<file path="src/rtl/pc_unit_if.sv">
// rtl/pc_unit_if.sv - request/response bundle between the pipeline front end and pc_unit
interface pc_unit_if #(
  parameter int WIDTH = 32
);
  logic             stall;
  logic             halt;
  logic             branch_taken;
  logic [WIDTH-1:0] branch_base;
  logic             jalr_en;
  logic [WIDTH-1:0] jalr_base;
  logic [WIDTH-1:0] imm_op;
  logic             trap;
  logic [WIDTH-1:0] pc;
  logic [WIDTH-1:0] pc_plus;
  logic             fetch_valid;
  logic             flush;
  logic             misalign;

  modport master (
    output stall, halt, branch_taken, branch_base, jalr_en, jalr_base, imm_op, trap,
    input  pc, pc_plus, fetch_valid, flush, misalign
  );

  modport slave (
    input  stall, halt, branch_taken, branch_base, jalr_en, jalr_base, imm_op, trap,
    output pc, pc_plus, fetch_valid, flush, misalign
  );
endinterface

</file>
<file path="src/rtl/pc_unit.sv">
// rtl/pc_unit.sv - program counter with prioritised redirects, deferred redirect under stall and halt FSM
// Optional target alignment check enabled by defining PC_MISALIGN_CHECK_EN.
module pc_unit #(
  parameter int          WIDTH        = 32,
  parameter logic [31:0] RESET_VECTOR = 32'h0000_0000,
  parameter logic [31:0] TRAP_VECTOR  = 32'h0000_0004,
  parameter int          INSTR_BYTES  = 4
) (
  input  logic      clk,
  input  logic      rst,
  pc_unit_if.slave  bus
);
  localparam logic [WIDTH-1:0] RST_PC  = WIDTH'(RESET_VECTOR);
  localparam logic [WIDTH-1:0] TRAP_PC = WIDTH'(TRAP_VECTOR);
  localparam logic [WIDTH-1:0] STEP    = WIDTH'(INSTR_BYTES);

  typedef enum logic [1:0] {S_BOOT, S_RUN, S_HALT} state_t;

  state_t           state_q, state_d;
  logic [WIDTH-1:0] pc_q, pc_d;
  logic [WIDTH-1:0] pend_q, pend_d;
  logic             pend_v_q, pend_v_d;
  logic [WIDTH-1:0] pc_plus;
  logic [WIDTH-1:0] br_tgt, jalr_sum, jalr_tgt, raw_target, target;
  logic             redirect, bad_align, fetch_valid;

  assign pc_plus  = pc_q + STEP;
  assign br_tgt   = bus.branch_base + bus.imm_op;
  assign jalr_sum = bus.jalr_base + bus.imm_op;
  assign jalr_tgt = {jalr_sum[WIDTH-1:1], 1'b0};
  assign redirect = bus.trap | bus.jalr_en | bus.branch_taken;

  // Priority within the cycle: trap, then JALR, then branch.
  assign raw_target = bus.trap    ? TRAP_PC  :
                      bus.jalr_en ? jalr_tgt : br_tgt;

`ifdef PC_MISALIGN_CHECK_EN
  // JALR already has bit0 cleared, so a two-bit test covers both kinds.
  assign bad_align = redirect && !bus.trap && (raw_target[1:0] != 2'b00);
  assign target    = bad_align ? TRAP_PC : raw_target;
`else
  assign bad_align = 1'b0;
  assign target    = raw_target;
`endif

  always_comb begin
    state_d     = state_q;
    pc_d        = pc_q;
    pend_d      = pend_q;
    pend_v_d    = pend_v_q;
    fetch_valid = 1'b0;
    case (state_q)
      S_BOOT: begin
        state_d = S_RUN;
        if (redirect) pc_d = target;
      end
      S_RUN: begin
        fetch_valid = 1'b1;
        if (redirect) begin
          if (bus.stall) begin
            pend_d   = target;
            pend_v_d = 1'b1;
          end else begin
            pc_d     = target;
            pend_v_d = 1'b0;
          end
        end else if (bus.halt) begin
          state_d = S_HALT;
        end else if (!bus.stall) begin
          pc_d     = pend_v_q ? pend_q : pc_plus;
          pend_v_d = 1'b0;
        end
      end
      S_HALT: begin
        if (redirect) begin
          pc_d     = target;
          pend_v_d = 1'b0;
          state_d  = S_RUN;
        end else if (!bus.halt) begin
          state_d  = S_RUN;
          if (pend_v_q) pc_d = pend_q;
          pend_v_d = 1'b0;
        end
      end
      default: state_d = S_BOOT;
    endcase
  end

  always_ff @(posedge clk or posedge rst) begin
    if (rst) begin
      state_q  <= S_BOOT;
      pc_q     <= RST_PC;
      pend_q   <= '0;
      pend_v_q <= 1'b0;
    end else begin
      state_q  <= state_d;
      pc_q     <= pc_d;
      pend_q   <= pend_d;
      pend_v_q <= pend_v_d;
    end
  end

  assign bus.pc          = pc_q;
  assign bus.pc_plus     = pc_plus;
  assign bus.fetch_valid = fetch_valid;
  assign bus.flush       = redirect & ~rst;
  assign bus.misalign    = bad_align & ~rst;
endmodule

</file>
<file path="src/flat_wrapper.sv">
// flat-port wrapper written by rule: the top's interface ports become plain ports
module pc_unit_flat 
#(
  parameter int          WIDTH        = 32,
  parameter logic [31:0] RESET_VECTOR = 32'h0000_0000,
  parameter logic [31:0] TRAP_VECTOR  = 32'h0000_0004,
  parameter int          INSTR_BYTES  = 4
)
  (clk, rst, bus_stall, bus_halt, bus_branch_taken, bus_branch_base, bus_jalr_en, bus_jalr_base, bus_imm_op, bus_trap, bus_pc, bus_pc_plus, bus_fetch_valid, bus_flush, bus_misalign);
  pc_unit_if #(.WIDTH(WIDTH)) bus_i ();
  input  logic clk;
  input  logic rst;
  input wire logic [$bits(bus_i.stall)-1:0] bus_stall;
  input wire logic [$bits(bus_i.halt)-1:0] bus_halt;
  input wire logic [$bits(bus_i.branch_taken)-1:0] bus_branch_taken;
  input wire logic [$bits(bus_i.branch_base)-1:0] bus_branch_base;
  input wire logic [$bits(bus_i.jalr_en)-1:0] bus_jalr_en;
  input wire logic [$bits(bus_i.jalr_base)-1:0] bus_jalr_base;
  input wire logic [$bits(bus_i.imm_op)-1:0] bus_imm_op;
  input wire logic [$bits(bus_i.trap)-1:0] bus_trap;
  output wire logic [$bits(bus_i.pc)-1:0] bus_pc;
  output wire logic [$bits(bus_i.pc_plus)-1:0] bus_pc_plus;
  output wire logic [$bits(bus_i.fetch_valid)-1:0] bus_fetch_valid;
  output wire logic [$bits(bus_i.flush)-1:0] bus_flush;
  output wire logic [$bits(bus_i.misalign)-1:0] bus_misalign;
  assign bus_i.stall = bus_stall;
  assign bus_i.halt = bus_halt;
  assign bus_i.branch_taken = bus_branch_taken;
  assign bus_i.branch_base = bus_branch_base;
  assign bus_i.jalr_en = bus_jalr_en;
  assign bus_i.jalr_base = bus_jalr_base;
  assign bus_i.imm_op = bus_imm_op;
  assign bus_i.trap = bus_trap;
  assign bus_pc = bus_i.pc;
  assign bus_pc_plus = bus_i.pc_plus;
  assign bus_fetch_valid = bus_i.fetch_valid;
  assign bus_flush = bus_i.flush;
  assign bus_misalign = bus_i.misalign;
  pc_unit #(.WIDTH(WIDTH), .RESET_VECTOR(RESET_VECTOR), .TRAP_VECTOR(TRAP_VECTOR), .INSTR_BYTES(INSTR_BYTES)) u_core (.clk(clk), .rst(rst), .bus(bus_i));
endmodule
</file>
<file path="config.mk">
export PLATFORM = asap7
export DESIGN_NAME = pc_unit_flat
export DESIGN_NICKNAME = d
export VERILOG_FILES = /design/src/rtl/pc_unit_if.sv /design/src/rtl/pc_unit.sv /design/src/flat_wrapper.sv
export SDC_FILE = /design/constraint.sdc
export NUM_CORES = 1
export LEC_CHECK = 0
export ABC_CLOCK_PERIOD_IN_PS = 490
export BUFFER_PORTS_ARGS = -buffer_cell BUFx2_ASAP7_75t_R
export CORE_MARGIN = 1.5
export CORE_UTILIZATION = 27
export CORNER = BC
export CTS_BUF_LIST = BUFx4_ASAP7_75t_R BUFx8_ASAP7_75t_R
export DETAILED_ROUTE_END_ITERATION = 8
export GPL_TIMING_DRIVEN = 0
export PLACE_DENSITY_LB_ADDON = 0.12
export SLEW_MARGIN = 30
export SYNTH_ARGS = -nofsm -noshare
export SYNTH_HDL_FRONTEND = slang
export SYNTH_SLANG_ARGS = --single-unit
</file>
<file path="constraint.sdc">
# times in ps, capacitances in fF
create_clock -name clk -period 490 [get_ports clk]
set_clock_uncertainty 20 [all_clocks]
set_input_delay 49 -clock clk [delete_from_list [all_inputs] [get_ports clk]]
set_output_delay 49 -clock clk [all_outputs]
set_load 2 [all_outputs]
</file>
# Word level (Yosys, flattened, before mapping)

Index checks and enable logic that the tools add are counted.

Bits in registers: 67
Logic and storage cells: 54

Add/sub/neg operators: 3
Eq/ne operators: 11
Multiplexer cells: 25
Bitwise gates (word level): 4
Reduce and logical (&&, ||, !) cells: 7

Operators with widths:

| kind                                                  | count |
|---|---|
| 2-to-1 mux 32 bit                                     | 11 |
| case mux 32 bit (3 select lines)                      | 1 |
| adder 32 bit                                          | 2 |
| adder 32 x 3 -> 32 bit, second input constant         | 1 |
| inequality test 3 x 2 -> 1 bit, second input constant | 3 |
| 2-to-1 mux 2 bit                                      | 4 |
| 2-to-1 mux 1 bit                                      | 7 |
| AND reduction 7 bit                                   | 1 |
| inequality test 3 bit, second input constant          | 2 |
| case mux 2 bit (3 select lines)                       | 1 |
| AND reduction 3 bit                                   | 2 |
| inequality test 2 bit, second input constant          | 2 |
| AND reduction 4 bit                                   | 1 |
| inequality test 3 x 1 -> 1 bit, second input constant | 1 |
| nonzero test 3 bit                                    | 1 |
| == test 2 x 1 -> 1 bit, second input constant         | 1 |
| == test 2 bit, second input constant                  | 1 |
| logical NOT 2 bit                                     | 1 |
| inequality test 2 x 1 -> 1 bit, second input constant | 1 |
| OR 1 bit                                              | 2 |
| case mux 1 bit (2 select lines)                       | 1 |
| nonzero test 2 bit                                    | 1 |
| AND 1 bit                                             | 1 |
| inverter 1 bit                                        | 1 |

# Longest topological paths before layout

Gate-level depths: netlist of the first run.

Depth after elaboration: 6
Mapped depth: 12
Depth with buffers taken out: 12

# Least setup slack after synthesis of the first run

No wires, ideal clock.

Path kind: register to register
Start point: register u_core.pc_q[2] (netlist: u_core.bus.pc[2])
End point: register u_core.pc_q[30] (netlist: u_core.bus.pc[30])
Arrival time: 362.7 ps
Data required time: 464.3 ps
Path slack: 101.6 ps
Cell stages (with the launch flop): 12
Clock period less this slack: 388.4 ps
Cells stage by stage: DFFASRHQNx1 -> OR5x1 -> OR5x1 -> BUFx6f -> OR3x1 -> OR3x2 -> OR4x1 -> OR4x1 -> XNOR2x2 -> OA211x2 -> AO221x1 -> AO221x2

Longest elaborated chain between the ends: 6

RTL lines:

| item                             | RTL line           | RTL |
|---|---|---|
| from (decl)                      | pc_unit.sv:20      | `logic [WIDTH-1:0] pc_q, pc_d;` |
| from (signal assigned)           | pc_unit.sv:97      | `pc_q <= pc_d;` |
| adder 32 x 3 -> 32 bit           | pc_unit.sv:27      | `assign pc_plus = pc_q + STEP;` |
| net bus_pc_plus[30]              | flat_wrapper.sv:22 | `output wire logic [$bits(bus_i.pc_plus)-1:0] bus_pc_plus;` |
| 2-to-1 mux 32 bit                | pc_unit.sv:70      | `pc_d = pend_v_q ? pend_q : pc_plus;` |
| 2-to-1 mux 32 bit                | pc_unit.sv:69      | `end else if (!bus.stall) begin` |
| 2-to-1 mux 32 bit                | pc_unit.sv:67      | `end else if (bus.halt) begin` |
| 2-to-1 mux 32 bit                | pc_unit.sv:59      | `if (redirect) begin` |
| case mux 32 bit (3 select lines) | pc_unit.sv:52      | `case (state_q)` |

The timed path passes the listed nets, and every way through them passes these cells. The select of a mux whose other input is x is not followed.
A chain may end at the register's enable or synchronous reset.

# Worst setup path after layout of the first run

Start point: register u_core.pc_q[2] (netlist: u_core.bus.pc[2])
End point: output port bus_pc_plus[31]

Longest elaborated chain between the ends: 1

RTL lines:

| item                   | RTL line |
|---|---|
| adder 32 x 3 -> 32 bit | pc_unit.sv:27 |
| to (decl)              | flat_wrapper.sv:22 |

No other way between the ends.

==> results of run 1 <==
[synth_stat cells, types with 36 or more instances]
library cell  number
DFFASRHQNx1       67
INVx1             65
AO21x1           138
MAJx2             56
NAND2x1           50
BUFx2             59
AND2x2           122
OR3x1             36
AND3x1            38
XNOR2x2           51
XOR2x2            83
AO221x1           39
OA21x2            50
[registers in the layout, indices dropped and copies added, names as in the netlist]
signal and flops:
u_core.bus.pc 32, u_core.pend_v_q 1, u_core.pend_q 32, u_core.state_q 2
[stage by stage]
stage               power, mW  area (µm²)   util
finish                   1.11         161  0.316
global placement        0.931         158  0.310
floorplan               0.772         142      -
CTS                      1.12         161  0.316
global route             1.16         161  0.316
detailed placement      0.934         158  0.312
[cell families after synthesis]
family / count (synthesis) / share of synthesized area
AO/OA/AOI/OAI: 379 / 0.320
other: 2 / 0.000628
buffers and inverters: 125 / 0.0524
XOR/XNOR: 134 / 0.154
adder cells (fa/ha/maj): 58 / 0.0557
flip-flops: 67 / 0.182
AND/OR/NAND/NOR: 358 / 0.234
[area by class of cell]
cell class,count,area (µm²)
timing repair buffer,151,11.5
sequential,67,25.4
inverter,65,2.86
clock buffer,11,1.92
multi-input combinational,929,106
fill,2569,348
buffer,60,4.45
tap,166,4.84
clock inverter,5,0.321
tie,68,2.97
[path summary, 6_finish.rpt]
path / cells past startpoint / end / slack, ps / from
min reg2reg: 1 / u_core.pend_q[6] / 18 / u_core.pend_q[6]
max reg2reg: 11 / u_core.bus.pc[30] / 78 / u_core.bus.pc[2]
min in group clk: 2 / u_core.state_q[1] / 3 / bus_halt
max in group asynchronous: 4 / u_core.bus.pc[31] / 364 / rst
max: 9 / bus_pc_plus[31] / 39 / u_core.bus.pc[2]
min: 2 / u_core.bus.pc[2] / 0.4 / rst
[layout by cell type (no fill, tap or decap), types with 12 or more instances in the layout]
cell type,instances
OA21x2,50
AOI21x1,21
TIEHIx1,67
OR3x1,36
AO211x2,12
XOR2x2,83
BUFx2,208
AND2x2,122
AO31x2,14
DFFASRHQNx1,67
OR2x2,26
AO21x1,138
AO221x1,39
MAJx2,56
AND3x1,38
INVx1,64
XNOR2x2,51
AND4x1,28
AO22x1,13
NOR2x1,32
NAND2x1,50
OAI21x1,30
OA211x2,31
[layer usage]
layer	GRT usage	vias up
M5	0.0194	2
M4	0.0152	115
M1	-	4441
M2	0.188	6720
M6	0	0
M7	0	-
M3	0.165	552
[power by group through the flow]
stage / sequential [mW] / clock (mW) / combinational, mW
global route: 0.269 / 0.196 / 0.690
global placement: 0.270 / 0 / 0.661
CTS: 0.266 / 0.190 / 0.665
floorplan: 0.263 / 0 / 0.510
finish: 0.265 / 0.187 / 0.659
detailed placement: 0.269 / 0 / 0.665
[worst register-to-register path, stage by stage (launching register included)]
cell,delay (ps)
DFFASRHQNx1,58
OR5x1,46
OR5x1,39
BUFx6f,17
OR3x1,30
OR3x2,33
OR4x1,41
OR4x1,31
XNOR2x2,22
OA211x2,23
AO221x1,21
AO221x2,27
==> metrics.yaml, run 1 <==
setup_path:
  slowest_delay_ps: 58
  worstPathBufferInverterCount: 2
  crit_slowest_cell: "DFFASRHQNx1"
  cp-end-kind: "output port"
  crit_chain: "OR5x1 > OR5x1 > BUFx6f > OR3x1 > OR3x2 > OR4x1 > OR5x1 > XNOR2x2 > BUFx2"
  crit_path_start_kind: "flip-flop"
  path_max_fanout: 8
  crit_required_ps: 421
  critPathKind: "reg -> out"
  critPathTopFamily: "simple AND/OR/NAND/NOR gates"
  arrival_ps: 382
  crit_top_cell: "OR5x1"
sta:
  maxSlewHeadroom: 0.751
  finalHoldViolations: 0
  fin_crit_sh: 0.921
  rsz0062_at_grt: "false"
  finalSetupViolCount: 0
  tightest_slew_ps: 79.8
  clock.fmax_mhz: 2220
  min_period_ps: 451
  hold_ws_ps: 0.363
  drv_slew: 0
  tns_ps: 0
  setup_ws_ps: 38.8
logic_synthesis:
  syn_area_per_cell_um2: 0.124
  synthDistinctLibCells: 41
  yosysTopAreaCell: "DFFASRHQNx1"
  ys_ff_latch: 67
  yosys-top-cells-area: "DFFASRHQNx1 18%, XOR2x2 9.6%, AO21x1 8.7%, AND2x2 7.7%, XNOR2x2 5.9%"
  netlist_area_um2: 139
  synth_top_area_frac: 0.182
  yosysWarnings: 1
  synthFlopType: "DFFASRHQNx1"
  synthArstFlopShare: 1.00
  syn_inst: 1123
  synth_seq_area_share: 0.182
cts:
  clk_pin_slew_ps: 11
  cts_max_level: 3
  clkLatencyLatePin_ps: 42
  cts_tree: "done"
  cts_sinks: 67
  root_buffer: "BUFx8"
  clockBufferDepth: 2
  cts_setup_buffers: 0
  ctsHoldBuffers: 0
  post_cts_resized: 0
  cts_buffers: 9
die:
  dieArea_um2: 661
  initial_core_util: 0.274
  num_rows: 83
  chipHeight_um: 25.7
  chipWidth_um: 25.7
  core_area_um2: 508
  num_io_pins: 170
pwr:
  leakage_nw: 99.0
  p_per_area_nw_per_um2: 6920
  p_int_mw: 0.662
  p_seq_frac: 0.239
  ir_drop_v: 0.00160
  clkPwrFrac: 0.168
  p_comb_frac: 0.593
  swShare: 0.404
  power_switching_mw: 0.449
routing:
  m3_length_um: 2220
  drtPass1Iterations: 4
  drc: 0
  drt-wirelength-per-cell_um: 3.01
  vias_per_cell: 7.77
  dr_total_vias: 11800
  drtAntennaViolNets: 0
  drt_iter0_markers: 235
  wl_m4_um: 269
  routed_wl_um: 4580
  wl_m2_um: 1940
final_layout:
  drive_above_1_share: 0.501
  layoutNonFillerInstCount: 1522
  antennaDiodeCount: 0
  area_growth_pct: 15.4
  layout.nets: 1456
flow_run:
  cap_violations: 0
worst_hold_path:
  hold_class: "in -> async"
place:
  pre_cts_slack_ps: 79.1
  io_buffers: 149
  hpwl_um: 3870
  dp_cells: 1506
  gp_congestion: 0.555
global_routing:
  grt_max_degree: 27
  grt_pass1_vias: 10600
  globalRouteTotalUtil: 0.0802
  grt_pass1_wl_um: 6580
  grt-ovfl-total: 0
run_status:
  status: "finished, final reports clean"
Power figures use the tool's default switching activity.
==> run 2, diff against run 1 <==
CORE_ASPECT_RATIO = 0.75   (was not set)
==> metrics.yaml, run 2 (same netlist as run 1, synthesis figures left out) <==
run_status:
  status: "finished, final reports clean"
die:
  chipWidth_um: 29.2
  dieArea_um2: 662
  initial_core_util: 0.273
  num_rows: 72
  num_io_pins: 170
  chipHeight_um: 22.7
  core_area_um2: 509
setup_path:
  regToRegSetupSlack_ps: 73
  critical_path.endpoint: "bus_pc_plus[31]"
  rr_startpoint: "u_core.bus.pc[3]"
  path_depth: 9
  crit_required_ps: 421
  slowest_delay_ps: 57
  cp-end-kind: "output port"
  crit_path_start: "u_core.bus.pc[3]"
  crit_chain: "OR5x1 > OR5x1 > BUFx6f > OR3x1 > OR3x2 > OR4x1 > OR5x1 > XNOR2x2 > BUFx2"
  worstPathBufferInverterCount: 2
  crit_path_start_kind: "flip-flop"
  reg2reg_to: "u_core.bus.pc[30]"
  path_max_fanout: 8
  r2r_cells: 11
  arrival_ps: 388
  critPathTopFamily: "simple AND/OR/NAND/NOR gates"
  crit_slowest_cell: "DFFASRHQNx1"
  crit_top_cell: "OR5x1"
  critPathKind: "reg -> out"
place:
  dpl_cell_area_um2: 159
  io_buffers: 149
  gp_congestion: 0.597
  pre_cts_slack_ps: 78.0
  hpwl_um: 3980
cts:
  clk_pin_slew_ps: 13
  cts_setup_buffers: 0
  cts_tree: "done"
  root_buffer: "BUFx8"
  cts_buffers: 9
  clkLatencyLatePin_ps: 44
  clockBufferDepth: 2
  cts_sinks: 67
  post_cts_resized: 0
  ctsHoldBuffers: 2
  cts_max_level: 3
pwr:
  p_comb_frac: 0.593
  p_int_mw: 0.656
  p_seq_frac: 0.238
  clkPwrFrac: 0.169
  p_per_area_nw_per_um2: 6920
  leakage_nw: 99.1
  swShare: 0.412
  ir_drop_v: 0.00173
  power_switching_mw: 0.460
global_routing:
  grt_max_degree: 28
  grt-ovfl-total: 0
  grt_pass1_vias: 10600
  globalRouteTotalUtil: 0.0836
  grt_pass1_wl_um: 6740
final_layout:
  finalInstanceArea_um2: 161
  antennaDiodeCount: 0
  layout.nets: 1458
  n_fill_cell: 2701
  drive_above_1_share: 0.502
  layout_common_cells: "210 x BUFx2, 138 x AO21x1, 122 x AND2x2, 83 x XOR2x2"
  area_growth_pct: 15.8
  final_common_cell: "BUFx2"
  fin_util: 0.317
sta:
  finalHoldViolations: 0
  tightest_slew_ps: 73.0
  setup_ws_ps: 33.0
  min_period_ps: 457
  maxSlewHeadroom: 0.772
  finalSetupViolCount: 0
  clock.fmax_mhz: 2190
  drv_slew: 0
  hold_ws_ps: 4.93
  tns_ps: 0
  rsz0062_at_grt: "false"
  fin_crit_sh: 0.933
routing:
  drtAntennaViolNets: 0
  drt_iter0_markers: 198
  drt-wirelength-per-cell_um: 3.10
  dr_total_vias: 12200
  drc: 0
  vias_per_cell: 7.92
  routed_wl_um: 4770
  drtPass1Iterations: 4
flow_run:
  cap_violations: 0
worst_hold_path:
  hold_class: "in -> reg"
  holdPathStages: 2
[run 2: layout make-up]
| class | instances | area [µm²] | share of cell area |
|---|---|---|---|
| plain buffers | 60 | 4.45 | 0.0276 |
| clock buffers | 10 | 1.75 | 0.0108 |
| clock inverters | 6 | 0.481 | 0.00298 |
| inverters | 65 | 2.86 | 0.0177 |
| multi-input cells | 929 | 106 | 0.660 |
| flip-flops and latches | 67 | 25.4 | 0.158 |
| well taps | 181 | 5.28 | 0.0327 |
| tie cells | 68 | 2.97 | 0.0184 |
| repair buffers | 153 | 11.6 | 0.0722 |
[run 2: worst min path at each step]
stage | from | end | slack, ps
2_1_floorplan | u_core.pend_q[31] | u_core.pend_q[31] | 16
3_3_place_gp | u_core.pend_q[6] | u_core.pend_q[6] | 18
3_5_place_dp | u_core.pend_q[5] | u_core.pend_q[5] | 18
4_1_cts | bus_stall | u_core.pend_q[30] | 2
5_1_grt | bus_stall | u_core.pend_q[30] | 2
6_report | bus_stall | u_core.pend_q[30] | 5
[run 2: through the flow]
| stage | cells | power (mW) |
|---|---|---|
| 6_report | 1539 | 1.12 |
| 5_1_grt | 1539 | 1.16 |
| 4_1_cts | 1539 | 1.12 |
| 3_5_place_dp | 1521 | 0.935 |
| 3_3_place_gp | 1519 | 0.933 |
| 2_1_floorplan | 1189 | 0.772 |
[run 2: power by group through the flow]
stage	Clock (mW)	Combinational, mW	Sequential, mW
after floorplan	0	0.510	0.263
after global placement	0	0.663	0.271
after detailed placement	0	0.665	0.269
after CTS	0.191	0.667	0.266
after global routing	0.198	0.692	0.269
final	0.189	0.662	0.266
[run 2: per-layer routing]
layer  vias to the layer above  wire length, µm  share of wire  GRT usage
M1                        4445                -              -          -
M2                        6998             2260           0.47      0.222
M3                         631             1980           0.42      0.144
M4                         119              360          0.076     0.0238
M5                           0              162          0.034     0.0192
M6                           0                0              0          0
M7                           -                0              0          0
==> run 3, diff against run 2 <==
CORE_UTILIZATION = 40   (was 27)
==> metrics.yaml, run 3 (same netlist as run 1, synthesis figures left out) <==
run_status:
  status: "finished, final reports clean"
sta:
  maxSlewHeadroom: 0.745
  hold_ws_ps: 2.74
  finalHoldViolations: 0
  drv_slew: 0
  tns_ps: 0
  clock.fmax_mhz: 2220
  tightest_slew_ps: 81.7
  finalSetupViolCount: 0
  rsz0062_at_grt: "false"
  fin_crit_sh: 0.920
  min_period_ps: 451
  setup_ws_ps: 39.3
global_routing:
  globalRouteTotalUtil: 0.101
  grt_pass1_vias: 10200
  grt_max_degree: 30
  grt_pass1_wl_um: 6020
  grt-ovfl-total: 0
routing:
  wl_m2_um: 1810
  drc: 0
  routed_wl_um: 4150
  wl_m4_um: 464
  drt_iter0_markers: 390
  vias_per_cell: 8.25
  drtPass1Iterations: 4
  drtAntennaViolNets: 0
  drt-wirelength-per-cell_um: 2.82
  m3_length_um: 1760
  dr_total_vias: 12200
die:
  chipWidth_um: 24.5
  core_area_um2: 342
  num_io_pins: 170
  num_rows: 59
  initial_core_util: 0.407
  dieArea_um2: 470
  chipHeight_um: 19.2
cts:
  cts_tree: "done"
  cts_sinks: 67
  clockBufferDepth: 2
  clk_pin_slew_ps: 12
  root_buffer: "BUFx8"
  cts_buffers: 9
  clkLatencyLatePin_ps: 42
  ctsHoldBuffers: 1
  post_cts_resized: 0
  cts_setup_buffers: 0
  cts_max_level: 3
setup_path:
  crit_path_start_kind: "flip-flop"
  path_max_fanout: 8
  cp-end-kind: "output port"
  crit_required_ps: 421
  critPathKind: "reg -> out"
  arrival_ps: 382
worst_hold_path:
  hold_class: "in -> async"
final_layout:
  layout_common_cells: "209 x BUFx2, 138 x AO21x1, 122 x AND2x2, 83 x XOR2x2"
  final_common_cell: "BUFx2"
  area_growth_pct: 14.5
  drive_above_1_share: 0.501
  antennaDiodeCount: 0
  layout.nets: 1457
place:
  pre_cts_slack_ps: 82.6
  io_buffers: 149
  gp_congestion: 0.600
  hpwl_um: 3490
pwr:
  p_total_mw: 1.11
  leakage_nw: 99.1
  p_per_area_nw_per_um2: 6970
  ir_drop_v: 0.00249
flow_run:
  cap_violations: 0
[run 3: cell count changes in the layout (fill, tap and decap cells not counted), sizes merged]
cell	before	now
INV	71	67
BUF	223	225
[run 3: final cells by class]
type | count | area, µm²
plain buffers | 60 | 4.45
clock buffers | 13 | 2.13
clock inverters | 2 | 0.131
fillers | 1956 | 183
inverters | 65 | 2.86
multi-input cells | 929 | 106
flip-flops and latches | 67 | 25.4
well taps | 118 | 3.44
tie cells | 68 | 2.97
repair buffers | 152 | 11.6
[run 3: stage by stage]
step                instances  cell area (µm²)  utilization
finish                   1474              159        0.466
global route             1474              159        0.466
CTS                      1474              159        0.466
detailed placement       1458              157        0.459
global placement         1456              156        0.457
floorplan                1189              142            -
[run 3: routing by layer]
metal / GRT usage / vias to the layer above / part of all wire
M2: 0.273 / 6760 / 0.44
M3: 0.177 / 836 / 0.42
M7: 0 / - / 0
M5: 0.0172 / 0 / 0.029
M4: 0.0278 / 121 / 0.11
M6: 0 / 0 / 0
M1: - / 4442 / -
[run 3: final timing paths]
kind	startpoint	to	slack, ps	cells after the start
min in group clk	bus_stall	u_core.pend_q[30]	6	2
max reg2reg	u_core.bus.pc[3]	u_core.bus.pc[30]	79	11
min reg2reg	u_core.pend_q[4]	u_core.pend_q[4]	18	1
max in group asynchronous	rst	u_core.pend_q[28]	385	3
min	rst	u_core.bus.pc[1]	3	2
max	u_core.bus.pc[3]	bus_pc_plus[31]	39	9
[run 3: report_power, final]
| part | switching (mW) | internal [mW] | total (mW) |
|---|---|---|---|
| Sequential | 0.0448 | 0.221 | 0.266 |
| Combinational | 0.319 | 0.337 | 0.656 |
| Clock | 0.0775 | 0.112 | 0.190 |
| Total | 0.441 | 0.669 | 1.11 |
[run 3: critical path, stage by stage, from the launching register on]
cell and delay, ps:
DFFASRHQNx1 55, OR5x1 46, OR5x1 38, BUFx6f 17, OR3x1 28, OR3x2 32, OR4x1 39, OR5x1 37
XNOR2x2 24, BUFx2 16
